Note: the PDK is modified. The flow below ran on IHP SG13G2 with a modified .lib file, in which the cells' delays, pin capacitances and power were randomly rescaled. The results are therefore not those of the original IHP SG13G2. The other PDK files (.lef, .gds, wire RC) are unchanged.

**src/rtl/nand_reduce_pipe.sv**
```systemverilog
// nand_reduce_pipe: per-lane AND/NAND/OR/NOR/XOR/XNOR reduction through a
// registered binary tree, with a valid/ready handshake and a global stall.
// Ports: clk, rst (async, active high).
//   Producer side: in_valid, in_ready, in_data (lane k = [k*WIDTH +: WIDTH]),
//   in_mode (0 AND, 1 NAND, 2 OR, 3 NOR, 4 XOR, 5 XNOR, 6-7 reserved).
//   Consumer side: out_valid, out_ready, out_data (bit k = lane k),
//   out_err (result came from a reserved mode).
module nand_reduce_pipe #(
    parameter int WIDTH    = 4,
    parameter int CHANNELS = 1
) (
    input  logic                      clk,
    input  logic                      rst,
    input  logic                      in_valid,
    output logic                      in_ready,
    input  logic [CHANNELS*WIDTH-1:0] in_data,
    input  logic [2:0]                in_mode,
    output logic                      out_valid,
    input  logic                      out_ready,
    output logic [CHANNELS-1:0]       out_data,
    output logic                      out_err
);

    localparam int LEVELS  = $clog2(WIDTH);
    localparam int LATENCY = (LEVELS < 1) ? 1 : LEVELS;
    localparam int CW      = CHANNELS * WIDTH;

    // Number of live operands per lane after s pairing levels.
    function automatic int lvl_n(input int s);
        int n;
        n = WIDTH;
        for (int i = 0; i < s; i++) begin
            n = (n + 1) / 2;
        end
        return n;
    endfunction

    // Base operator; inversion is applied only at the last stage.
    function automatic logic op2(
        input logic       x,
        input logic       y,
        input logic [2:0] m
    );
        logic r;
        r = x ^ y;
        unique case (1'b1)
            (m[2:1] == 2'd0): r = x & y;
            (m[2:1] == 2'd1): r = x | y;
            default:          r = x ^ y;
        endcase
        return r;
    endfunction

    // One tree level on every lane: operand j of the result combines
    // operands 2j and 2j+1; an unpaired last operand passes through.
    // Bits at and above the live count stay zero.
    function automatic logic [CW-1:0] fold(
        input logic [CW-1:0] a,
        input int            n,
        input logic [2:0]    m
    );
        logic [CW-1:0] r;
        logic [WIDTH:0] sh;
        r = '0;
        for (int k = 0; k < CHANNELS; k++) begin
            for (int j = 0; j < WIDTH; j++) begin
                sh = {1'b0, a[k*WIDTH +: WIDTH]} >> (2 * j);
                if (2 * j + 1 < n) begin
                    r[k*WIDTH + j] = op2(sh[0], sh[1], m);
                end else if (2 * j < n) begin
                    r[k*WIDTH + j] = sh[0];
                end
            end
        end
        return r;
    endfunction

    logic [CW-1:0]       stg_dat  [LATENCY];
    logic [2:0]          stg_mode [LATENCY];
    logic                stg_vld  [LATENCY];
    logic [CW-1:0]       lvl      [LATENCY];
    logic [CW-1:0]       dat_q    [LATENCY];
    logic [2:0]          mode_q   [LATENCY];
    logic                vld_q    [LATENCY];
    logic [CHANNELS-1:0] out_q;
    logic [CHANNELS-1:0] res_d;
    logic                err_q;
    logic                err_d;
    logic                ovld_q;
    logic                adv;

    assign adv       = ~ovld_q | out_ready;
    assign in_ready  = adv;
    assign out_valid = ovld_q;
    assign out_data  = out_q;
    assign out_err   = err_q;

    // Stage i consumes the raw input (i = 0) or the previous register.
    always_comb begin
        stg_dat[0]  = in_data;
        stg_mode[0] = in_mode;
        stg_vld[0]  = in_valid;
        for (int i = 1; i < LATENCY; i++) begin
            stg_dat[i]  = dat_q[i-1];
            stg_mode[i] = mode_q[i-1];
            stg_vld[i]  = vld_q[i-1];
        end
    end

    for (genvar g = 0; g < LATENCY; g++) begin : g_lvl
        assign lvl[g] = fold(stg_dat[g], lvl_n(g), stg_mode[g]);
    end

    // Final stage: odd modes invert, reserved modes force 0 and flag.
    always_comb begin
        res_d = '0;
        err_d = (stg_mode[LATENCY-1] > 3'd5);
        for (int k = 0; k < CHANNELS; k++) begin
            res_d[k] = err_d ? 1'b0
                     : (lvl[LATENCY-1][k*WIDTH] ^ stg_mode[LATENCY-1][0]);
        end
    end

    always_ff @(posedge clk or posedge rst) begin
        if (rst) begin
            for (int i = 0; i < LATENCY; i++) begin
                dat_q[i]  <= '0;
                mode_q[i] <= '0;
                vld_q[i]  <= 1'b0;
            end
            out_q  <= '0;
            err_q  <= 1'b0;
            ovld_q <= 1'b0;
        end else if (adv) begin
            for (int i = 0; i < LATENCY - 1; i++) begin
                dat_q[i]  <= lvl[i];
                mode_q[i] <= stg_mode[i];
                vld_q[i]  <= stg_vld[i];
            end
            out_q  <= res_d;
            err_q  <= err_d;
            ovld_q <= stg_vld[LATENCY-1];
        end
    end

endmodule

```
**config.mk**
```make
export PLATFORM = ihp-sg13g2
export DESIGN_NAME = nand_reduce_pipe
export DESIGN_NICKNAME = d
export VERILOG_FILES = /design/src/rtl/nand_reduce_pipe.sv
export SDC_FILE = /design/constraint.sdc
export NUM_CORES = 1
export LEC_CHECK = 0
export ABC_AREA = 1
export BUFFER_PORTS_ARGS = -buffer_cell sg13g2_buf_4
export CORE_AREA = 24 24 87 90
export DETAILED_ROUTE_END_ITERATION = 10
export DIE_AREA = 0 0 111 114
export GPL_TIMING_DRIVEN = 0
export LIB_FILES = /design/modified/sg13g2_stdcell_typ_1p20V_25C.lib
export PLACE_DENSITY = 0.44
export RECOVER_POWER = 50
export SETUP_SLACK_MARGIN = 0.4
export SYNTH_ARGS = -nofsm -noshare
export SYNTH_HDL_FRONTEND = slang
export SYNTH_SLANG_ARGS = --single-unit
```
**constraint.sdc**
```tcl
create_clock -name clk -period 1.19 [get_ports clk]
set_clock_uncertainty 0.15 [all_clocks]
set_input_delay 0.238 -clock clk [delete_from_list [all_inputs] [get_ports clk]]
set_output_delay 0.238 -clock clk [all_outputs]
set_load 0.005 [all_outputs]
```
**ihp-sg13g2_excerpts/config.mk**
```make
# Excerpt of ihp-sg13g2/config.mk
# A value set with ?= is a default, which the design's own settings replace.
export DONT_USE_CELLS += \
sg13g2_lgcp_1 \
sg13g2_sighold \
sg13g2_slgcp_1 \
sg13g2_dfrbp_2
export CORE_MARGIN ?= 17.5
export PLACE_DENSITY ?= 0.65
export MIN_ROUTING_LAYER    ?= Metal2
export MAX_ROUTING_LAYER    ?= Metal5
```
**ihp-sg13g2_excerpts/tech.lef**
```lef
# Excerpt of ihp-sg13g2/lef/sg13g2_tech.lef
LAYER Metal1
  TYPE ROUTING ;
  DIRECTION HORIZONTAL ;
  PITCH 0.42 ;
  WIDTH 0.16 ;
END Metal1
LAYER Metal2
  TYPE ROUTING ;
  DIRECTION VERTICAL ;
  PITCH 0.48 ;
  WIDTH 0.20 ;
END Metal2
LAYER Metal3
  TYPE ROUTING ;
  DIRECTION HORIZONTAL ;
  PITCH 0.42 ;
  WIDTH 0.20 ;
END Metal3
LAYER Metal4
  TYPE ROUTING ;
  DIRECTION VERTICAL ;
  PITCH 0.48 ;
  WIDTH 0.20 ;
END Metal4
LAYER Metal5
  TYPE ROUTING ;
  DIRECTION HORIZONTAL ;
  PITCH 0.42 ;
  WIDTH 0.20 ;
END Metal5
# Excerpt of ihp-sg13g2/lef/sg13g2_stdcell.lef
SITE CoreSite
  CLASS CORE ;
  SIZE 0.48 BY 3.78 ;
END CoreSite
```
**ihp-sg13g2_excerpts/setRC.tcl**
```tcl
# Excerpt of ihp-sg13g2/setRC.tcl
# Resistance in kohm and capacitance in pF, per um of wire. Final timing uses extracted values instead.
set_layer_rc -layer Metal2 -resistance 2.53519E-03 -capacitance 1.69121E-04
set_layer_rc -layer Metal3 -resistance 1.54329E-03 -capacitance 1.82832E-04
set_layer_rc -layer Metal4 -resistance 6.31424E-04 -capacitance 1.66454E-04
set_layer_rc -layer Metal5 -resistance 6.84051E-04 -capacitance 8.57431E-05
set_wire_rc -signal -resistance 2.07259E-03 -capacitance 1.73072E-04
set_wire_rc -clock -resistance 2.48603E-03 -capacitance 1.44812E-04
```
**ihp-sg13g2_excerpts/modified/cells.lib**
```liberty
/* modified .lib: these are not the original PDK's values */
/* An excerpt, not the whole library; the values are the modified ones that the flow read. Cells:
   for some kinds of gate, the type with the most instances after synthesis of run 1. Some cells of
   the worst setup path after synthesis of run 1 are included. Delay tables are given for some arcs
   of that path, cut to the rows and columns near its slews and loads. Further tables are examples,
   with their first few index points only. Everything else is left out. */
/* /design/modified/sg13g2_stdcell_typ_1p20V_25C.lib (modified) */
library (sg13g2_stdcell_typ_1p20V_25C) {
  delay_model : table_lookup;
  capacitive_load_unit (1,pf);
  leakage_power_unit : "1pW";
  time_unit : "1ns";
  voltage_unit : "1V";
  nom_voltage : 1.2;
  power_lut_template (POWER_7x7ds1) {
    variable_1 : input_transition_time;
    variable_2 : total_output_net_capacitance;
  }
  lu_table_template (TIMING_DELAY_7x7ds1) {
    variable_1 : input_net_transition;
    variable_2 : total_output_net_capacitance;
  }
  power_lut_template (passive_POWER_7x1ds1) {
    variable_1 : input_transition_time;
  }
  cell (sg13g2_a21oi_1) {
    area : 9.072;
    cell_leakage_power : 160.268;
    pin (Y) {
      direction : "output";
      function : "!((A1*A2)+B1)";
      timing () {
        related_pin : "A1";
        timing_sense : negative_unate;
        timing_type : combinational;
        cell_rise (TIMING_DELAY_7x7ds1) {
          index_1 ("0.0186, 0.0966");
          index_2 ("0.001, 0.0234, 0.039");
          values ( \
            "0.0281461, 0.107222, 0.161242", \
            "0.0435887, 0.126697, 0.180971" \
          );
        }
      }
    }
    pin (A1) {
      direction : "input";
      capacitance : 0.00322489;
      rise_capacitance : 0.00319493;
      fall_capacitance : 0.00325485;
    }
    pin (A2) {
      direction : "input";
      capacitance : 0.00326295;
      rise_capacitance : 0.00331253;
      fall_capacitance : 0.00321338;
    }
    pin (B1) {
      direction : "input";
      capacitance : 0.00307977;
      rise_capacitance : 0.00315522;
      fall_capacitance : 0.00300434;
    }
  }
  cell (sg13g2_buf_8) {
    area : 23.5872;
    cell_leakage_power : 1246.84;
    pin (X) {
      direction : "output";
      function : "A";
      timing () {
        related_pin : "A";
        timing_sense : positive_unate;
        timing_type : combinational;
        cell_rise (TIMING_DELAY_7x7ds1) {
          index_1 ("0.0186, 0.0966");
          index_2 ("0.001, 0.1872, 0.312");
          values ( \
            "0.0497247, 0.114553, 0.153594", \
            "0.0833739, 0.149249, 0.188158" \
          );
        }
      }
    }
    pin (A) {
      direction : "input";
      capacitance : 0.00925104;
      rise_capacitance : 0.00940556;
      fall_capacitance : 0.00909654;
    }
  }
  cell (sg13g2_dfrbpq_1) {
    area : 48.9888;
    cell_leakage_power : 755.564;
    pin (Q) {
      direction : "output";
      function : "IQ";
      timing () {
        related_pin : "CLK";
        timing_sense : non_unate;
        timing_type : rising_edge;
        cell_rise (TIMING_DELAY_7x7ds1) {
          index_1 ("0.0186, 0.0966, 0.174");
          index_2 ("0.001, 0.0234");
          values ( \
            "0.0797191, 0.112994", \
            "0.0988803, 0.132448", \
            "0.111972, 0.145478" \
          );
        }
      }
    }
    pin (CLK) {
      direction : "input";
      capacitance : 0.00340671;
      rise_capacitance : 0.0036523;
      fall_capacitance : 0.00312018;
      internal_power () {
        rise_power (passive_POWER_7x1ds1) {
          index_1 ("0.0186, 0.0966, 0.174");
          values ( \
            "0.0135876, 0.0131124, 0.0131449" \
          );
        }
      }
    }
    pin (D) {
      direction : "input";
      capacitance : 0.00174613;
      rise_capacitance : 0.00173372;
      fall_capacitance : 0.00175856;
    }
    pin (RESET_B) {
      direction : "input";
      capacitance : 0.00625659;
      rise_capacitance : 0.00626881;
      fall_capacitance : 0.00624641;
    }
    ff (IQ,IQN) {
      clear : "RESET_B'";
      clocked_on : "CLK";
      next_state : "D";
    }
  }
  cell (sg13g2_inv_1) {
    area : 5.4432;
    cell_leakage_power : 98.915;
    pin (Y) {
      direction : "output";
      function : "!(A)";
      timing () {
        related_pin : "A";
        timing_sense : negative_unate;
        timing_type : combinational;
        cell_fall (TIMING_DELAY_7x7ds1) {
          index_1 ("0.0186, 0.0966");
          index_2 ("0.001, 0.0234");
          values ( \
            "0.0113338, 0.0411245", \
            "0.02262, 0.0671745" \
          );
        }
      }
    }
    pin (A) {
      direction : "input";
      capacitance : 0.00401443;
      rise_capacitance : 0.00408688;
      fall_capacitance : 0.00394199;
    }
  }
  cell (sg13g2_mux2_1) {
    area : 18.144;
    cell_leakage_power : 258.656;
    pin (X) {
      direction : "output";
      function : "(!S*A0)+(S*A1)";
      timing () {
        related_pin : "A0";
        timing_sense : positive_unate;
        timing_type : combinational;
        cell_rise (TIMING_DELAY_7x7ds1) {
          index_1 ("0.0186, 0.0966");
          index_2 ("0.001, 0.0234");
          values ( \
            "0.0552114, 0.104564", \
            "0.0800298, 0.129615" \
          );
        }
      }
    }
    pin (A0) {
      direction : "input";
      capacitance : 0.00305861;
      rise_capacitance : 0.00310531;
      fall_capacitance : 0.00301189;
    }
    pin (A1) {
      direction : "input";
      capacitance : 0.00317307;
      rise_capacitance : 0.00321959;
      fall_capacitance : 0.00312655;
    }
    pin (S) {
      direction : "input";
      capacitance : 0.00555534;
      rise_capacitance : 0.00560625;
      fall_capacitance : 0.00550443;
    }
  }
  cell (sg13g2_nand2_1) {
    area : 7.2576;
    cell_leakage_power : 91.8075;
    pin (Y) {
      direction : "output";
      function : "!(A*B)";
      timing () {
        related_pin : "A";
        timing_sense : negative_unate;
        timing_type : combinational;
        cell_rise (TIMING_DELAY_7x7ds1) {
          index_1 ("0.0186, 0.0966, 0.174");
          index_2 ("0.001, 0.0234, 0.039");
          values ( \
            "0.0145395, 0.0555906, 0.0832614", \
            "0.0279716, 0.0828883, 0.111546", \
            "0.0346748, 0.104517, 0.136598" \
          );
        }
      }
      internal_power () {
        related_pin : "B";
        rise_power (POWER_7x7ds1) {
          index_1 ("0.0186, 0.0966");
          index_2 ("0.001, 0.0234, 0.039");
          values ( \
            "0.00193733, 0.00208386, 0.00205935", \
            "0.00178582, 0.00194866, 0.00195382" \
          );
        }
      }
    }
    pin (A) {
      direction : "input";
      capacitance : 0.00314566;
      rise_capacitance : 0.00319113;
      fall_capacitance : 0.0031002;
    }
    pin (B) {
      direction : "input";
      capacitance : 0.00324615;
      rise_capacitance : 0.00337467;
      fall_capacitance : 0.00311762;
    }
  }
  cell (sg13g2_nor2_1) {
    area : 7.2576;
    cell_leakage_power : 130.19;
    pin (Y) {
      direction : "output";
      function : "!(A+B)";
      internal_power () {
        related_pin : "B";
        rise_power (POWER_7x7ds1) {
          index_1 ("0.0186, 0.0966");
          index_2 ("0.001, 0.0234, 0.039");
          values ( \
            "0.00330643, 0.00392486, 0.00392857", \
            "0.00318295, 0.00354993, 0.00360251" \
          );
        }
      }
    }
    pin (A) {
      direction : "input";
      capacitance : 0.00389207;
      rise_capacitance : 0.00385559;
      fall_capacitance : 0.00392855;
    }
    pin (B) {
      direction : "input";
      capacitance : 0.0037364;
      rise_capacitance : 0.00383075;
      fall_capacitance : 0.00364204;
    }
  }
  cell (sg13g2_nor2b_2) {
    area : 12.7008;
    pin (Y) {
      direction : "output";
      function : "!(A+!B_N)";
      timing () {
        related_pin : "A";
        timing_sense : negative_unate;
        timing_type : combinational;
        cell_rise (TIMING_DELAY_7x7ds1) {
          index_1 ("0.0186, 0.0966, 0.174");
          index_2 ("0.001, 0.0468");
          values ( \
            "0.0165898, 0.0901357", \
            "0.0277049, 0.109211", \
            "0.0333197, 0.127344" \
          );
        }
      }
    }
    pin (A) {
      direction : "input";
      capacitance : 0.00725971;
      rise_capacitance : 0.00745981;
      fall_capacitance : 0.00705962;
    }
    pin (B_N) {
      direction : "input";
      capacitance : 0.003431;
      rise_capacitance : 0.00348803;
      fall_capacitance : 0.00337398;
    }
  }
  cell (sg13g2_o21ai_1) {
    area : 9.072;
    cell_leakage_power : 116.509;
    pin (Y) {
      direction : "output";
      function : "!((A1+A2)*B1)";
      timing () {
        related_pin : "A1";
        timing_sense : negative_unate;
        timing_type : combinational;
        cell_rise (TIMING_DELAY_7x7ds1) {
          index_1 ("0.0186, 0.0966, 0.174");
          index_2 ("0.001, 0.0234, 0.039");
          values ( \
            "0.0534732, 0.178902, 0.264787", \
            "0.0762786, 0.204826, 0.290938", \
            "0.0911072, 0.227012, 0.313439" \
          );
        }
      }
    }
    pin (A1) {
      direction : "input";
      capacitance : 0.00421444;
      rise_capacitance : 0.00433023;
      fall_capacitance : 0.00409865;
    }
    pin (A2) {
      direction : "input";
      capacitance : 0.00417575;
      rise_capacitance : 0.00440942;
      fall_capacitance : 0.00394207;
    }
    pin (B1) {
      direction : "input";
      capacitance : 0.00401204;
      rise_capacitance : 0.00412453;
      fall_capacitance : 0.00389955;
    }
  }
}
```
(results with the modified .lib)
[Use of the excerpt's cells after synthesis of run 1]
Instances and area
  nor2_1: number 11, total area 79.8 um^2
  nand2_1: number 10, total area 72.6 um^2
  dfrbpq_1: number 9, total area 440.9 um^2
  inv_1: number 8, total area 43.5 um^2
  a21oi_1: number 6, total area 54.4 um^2
  mux2_1: number 2, total area 36.3 um^2
  nor2b_2: number 2, total area 25.4 um^2
  o21ai_1: number 2, total area 18.1 um^2
  buf_8: number 1, total area 23.6 um^2
  types not in the excerpt (4): number 7, total area 67.1 um^2
  all cells: number 58, total area 861.8 um^2

[Slew, load and delay along the worst setup path after synthesis of run 1]
OpenSTA, ideal clock, no wires.
Launch
  path kind: input-to-output
  arrival at the input port: 0.2380 ns
Arcs
  nor2b_2: timing arc A to Y, edges fall to rise, slew at the input 0.0000 ns, fanout 2, output load 0.0135 pF, arc delay 0.0335 ns
  inv_1: timing arc A to Y, edges rise to fall, slew at the input 0.0398 ns, fanout 5, output load 0.0183 pF, arc delay 0.0406 ns
End of the path
  data arrival time: 0.3120 ns
  required time: 0.8020 ns
  path slack: 0.4900 ns

(results with the modified .lib)
==> metrics.yaml, run 1 <==
setup_path:
  crit_fanout: 2
  crit_path_end_kind: "output port"
  startpoint_type: "primary input"
  crit_type: "primary input to output port"
  worst_ep_required_time_ps: 800
  worstPathArrival_ps: 410
sta:
  whs_ps: 3.90
  grt_setup_unrepaired: "yes"
  clock.fmax_mhz: 1250
  setup_viol: 0
  period_needed_ps: 799
  fin_setup_tns_ps: 0
  hold_viol: 0
  fin_crit_sh: 0.672
  drv_fanout: 0
  final-max-slew-violation-count: 0
  slew_headroom: 0.905
  worst_slew_pin_slew_ps: 237
layout:
  antenna_cells: 0
  fin_nets: 93
  final_cell_area_mm2: 0.00114
  final_layout_size_suffix_gt1_frac: 0.259
  final_common_cell: "buf_4"
  layout_common_cells: "buf_4, nor2_1, nand2_1, inv_1, dfrbpq_1"
  area_growth_pct: 32.0
detailed_routing:
  dr.pass1.iters: 2
  wl_metal2_um: 817
  wl_metal4_um: 0
  totalWireLength_um: 1640
  wl_per_cell_um: 20.2
  drc_errors: 0
  detail_route.vias_per_cell: 4.99
  drt_iter0_drc: 20
  wl_metal3_um: 821
  ant_nets: 0
  vias: 404
floorplan:
  core_area_mm2: 0.00380
  die_h_um: 114
  num_rows: 16
  die_area_mm2: 0.0127
  io_pins: 15
  tapCellCount: 0
  start_util: 0.227
  die_x_um: 111
global_routing:
  globalRoute.totalOverflow: 0
  grtUsageTotal: 0.0198
  grt_max_degree: 9
  grt_pass1_wl_um: 2610
  antenna_found_initial: 0
  grt_pass1_vias: 447
run_status:
  status: "finished clean"
clock_network:
  clk_latency_ps: 150
  cts_sinks: 9
  path_clk_slew_ps: 50
  cts.path.max_buffers: 2
  cts_buffers: 3
  htree_levels: 1
  cts_tree: "done"
  clock-root-buffer: "buf_2"
logic_synthesis:
  synth_cell_types: 13
  yosysSeqAreaShare: 0.512
  yosysTopAreaCell: "dfrbpq_1"
  syn_area_per_cell_um2: 14.9
  synth_area_um2: 862
  ys_top_cells_by_area: "dfrbpq_1, nor2_1, nand2_1, a21oi_1, inv_1"
  yosys_warnings: 1
  synthesis.instances: 58
  syn_nets: 69
  ys_ff_latch: 9
  synth_top_cell_area_share: 0.512
run:
  maxCapViolations: 0
placed_design:
  postPlaceCellArea_mm2: 0.00108
  portBuffers: 14
  place_hpwl_um: 1320
  place.gp.congestion: 0.481
worst_hold_path:
  hold_path.class: "flop to flop"
power_and_ir_drop:
  p_leak_nw: 212
  max-vdd-ir-drop_mv: 7.17
  power.density_mw_per_mm2: 810
registers in the layout, indices dropped and copies added, names as in the netlist:
register and cells:
mode_q 3, out_data 1, out_valid 1, out_err 1, dat_q 2, stg_vld 1
kinds of logic after synthesis:
kind of cell	Yosys count	synth area share
simple gates	30	0.284
flops	9	0.512
buf+inv	9	0.0779
compound gates	8	0.0842
mux	2	0.0421
timing repair:
item | in CTS | in global routing
endpoints found under the setup margin | 1 | 1
resized for setup | 2 | 1
setup buffers | 2 | 1
pin swaps | 0 | 0
hold buffers | 0 | 0
routing by layer:
layer / track usage / up-vias / part of all wire
Metal5: 0 / - / 0
Metal1: - / 235 / -
Metal4: 0 / 0 / 0
Metal2: 0.0432 / 169 / 0.50
Metal3: 0.0367 / 0 / 0.50
through the flow:
stage	worst slack (ps)	utilization	instances	total power [mW]
final	391	0.299	81	0.921
after global routing	374	0.299	81	0.968
after global placement	328	0.280	72	0.769
after detailed placement	290	0.284	74	0.774
after floorplan	490	-	58	0.691
after CTS	395	0.298	80	0.929
worst max-delay path, stage by stage:
cell and delay (ps):
buf_4 60, nor2b_2 20, inv_1 30, buf_4 70
final timing paths:
check | start | endpoint | slack [ps] | cells after the start
max | out_ready | in_ready | 390 | 4
min | out_err | out_err | 4 | 2
max reg2reg | out_valid | mode_q[4] | 470 | 5
min reg2reg | out_err | out_err | 4 | 2
max in group asynchronous | rst | out_valid | 450 | 3
min in group asynchronous | rst | out_err | 190 | 2
report_power, final:
| group | internal, mW | total, mW | switching [mW] |
|---|---|---|---|
| Sequential | 0.564 | 0.585 | 0.0210 |
| Combinational | 0.118 | 0.187 | 0.0689 |
| Clock | 0.0721 | 0.149 | 0.0766 |
layout make-up:
cell class	count	area, µm²
inverters	8	43.5
plain buffers	1	23.6
clock buffers	3	27.2
fillers	276	2670
repair buffers	19	241
flip-flops and latches	9	443
multi-input cells	40	354
clock inverters	1	5.44
synthesized netlist by cell type:
master / n
inv_1: 8
nand3b_1: 1
a21oi_1: 6
nand3_1: 3
dfrbpq_1: 9
nand2_1: 10
mux2_1: 2
nor2b_1: 2
o21ai_1: 2
buf_8: 1
nor2b_2: 2
nor3_1: 1
nor2_1: 11
No activity file was read; power rests on OpenSTA's default activity.
==> run 2: changes to the inputs <==
clock period = 0.8 ns   (was 1.19 ns; I/O delays follow)
(results with the modified .lib)
==> metrics.yaml, run 2 (synthesis results as in run 1) <==
placed_design:
  portBuffers: 14
  dp_slack_ps: -27.6
  postPlaceCellArea_mm2: 0.00110
  place.gp.congestion: 0.462
  post-place-cells: 74
  place_hpwl_um: 1350
setup_path:
  cp_slowest_cell: "dfrbpq_1"
  rr_startpoint: "out_valid"
  worst_ep_required_time_ps: 490
  crit_path_cell_trace: "nor2b_1, inv_2, buf_4"
  worstPathArrival_ps: 400
  startpoint_type: "flop"
  reg2reg_slack_ps: 100
  r2r_end: "mode_q[4]"
  crit_type: "flop to output port"
  crit_path_end_kind: "output port"
  critical_path.max_stage_delay_ps: 100
  r2r_cells: 5
  crit_fanout: 2
layout:
  fill_cells: 265
  post-route-util: 0.320
  antenna_cells: 0
  regArea_um2: 441
  top_register: "mode_q"
  final_cell_area_mm2: 0.00122
  fin_nets: 95
  final_layout_size_suffix_gt1_frac: 0.301
  largest_reg_flops: 3
  area_growth_pct: 41.1
  layout_common_cells: "buf_4, nand2_1, nor2_1, dfrbpq_1, inv_1"
  final_cells: 83
  final_common_cell: "buf_4"
  reg_top3: "mode_q x3, dat_q x2"
  multiInputGateArea_um2: 363
clock_network:
  cts_sinks: 9
  htree_levels: 1
  cts_tree: "done"
  cts_buffers: 3
  clock-root-buffer: "buf_2"
  path_clk_slew_ps: 60
  cts.path.max_buffers: 2
  clk_latency_ps: 150
power_and_ir_drop:
  power.density_mw_per_mm2: 1170
  max-vdd-ir-drop_mv: 9.30
  p_leak_nw: 211
global_routing:
  grt_max_degree: 9
  grt_busiest_layer: "Metal2"
  grt_pass1_wl_um: 2710
  globalRoute.totalOverflow: 0
  grtUsagemetal3: 0.0301
  grt_pass1_vias: 472
  grtUsageTotal: 0.0203
  metal4_usage: 0
  grt_util_metal2: 0.0544
  antenna_found_initial: 0
sta:
  worst_slew_pin_slew_ps: 235
  fin_crit_sh: 0.882
  final-max-slew-violation-count: 0
  grt_setup_unrepaired: "yes"
  whs_ps: -20.3
  hold_viol: 2
  slew_headroom: 0.906
  clock.fmax_mhz: 1420
  period_needed_ps: 706
  setup_ws_ps: 94.2
  drv_fanout: 0
  setup_viol: 0
floorplan:
  num_rows: 16
  tapCellCount: 0
  die_area_mm2: 0.0127
  start_util: 0.227
  core_area_mm2: 0.00380
  die_x_um: 111
  die_h_um: 114
  io_pins: 15
detailed_routing:
  detail_route.vias_per_cell: 4.89
  wl_per_cell_um: 19.6
  dr.pass1.iters: 2
  wl_metal2_um: 970
  drc_errors: 0
  drt_iter0_drc: 15
  wl_metal3_um: 652
  ant_nets: 0
  vias: 406
  wl_metal4_um: 3
  totalWireLength_um: 1630
run_status:
  violations: "negative hold slack"
  status: "finished, violations left"
worst_hold_path:
  hold_path.class: "primary input to flop"
  hold_path_depth: 3
  hold_path.startpoint: "in_mode[0]"
  hold_end: "mode_q[3]"
run:
  maxCapViolations: 0
## run 2: worst max-delay path, delay by kind of cell (launching register included)
family / cells / cell delay (ps)
DFF: 1 / 100
and+or+nand+nor: 1 / 70
buffers and inverters: 2 / 80
## run 2: layout make-up
type,instances,area share
Buffer,1,0.0194
Clock inverter,1,0.00448
Sequential cell,9,0.363
Clock buffer,3,0.0224
Inverter,8,0.0478
Multi-Input combinational cell,40,0.299
Timing Repair Buffer,21,0.245
## run 2: worst max-delay path by stage
stage	startpoint	end	slack, ps
detailed placement	out_ready	mode_q[4]	-30
finish	out_valid	in_ready	90
global route	out_valid	in_ready	50
floorplan	out_ready	mode_q[5]	220
CTS	out_valid	in_ready	100
global placement	out_ready	in_ready	100
## run 2: where the power goes
part           internal, mW  total [mW]  switching (mW)
Combinational         0.218       0.330           0.112
Clock                 0.107       0.219           0.111
Sequential            0.837       0.870          0.0326
## run 2: stage by stage
step                setup TNS [ps]  power, mW
floorplan                        0       1.03
global placement                 0       1.16
detailed placement           -53.5       1.16
CTS                              0       1.42
global route                     0       1.48
finish                           0       1.42
## run 2: per-layer routing
metal	vias to the layer above	part of all wire
Metal3	2	0.40
Metal2	165	0.60
Metal4	0	0.0018
Metal5	-	0
Metal1	239	-
## run 2: what timing repair did
item	4_1_cts	5_1_grt
pin swaps	0	2
hold endpoints to repair	3	4
setup buffers	4	1
endpoints found under the setup margin	21	13
gates resized for setup	9	3
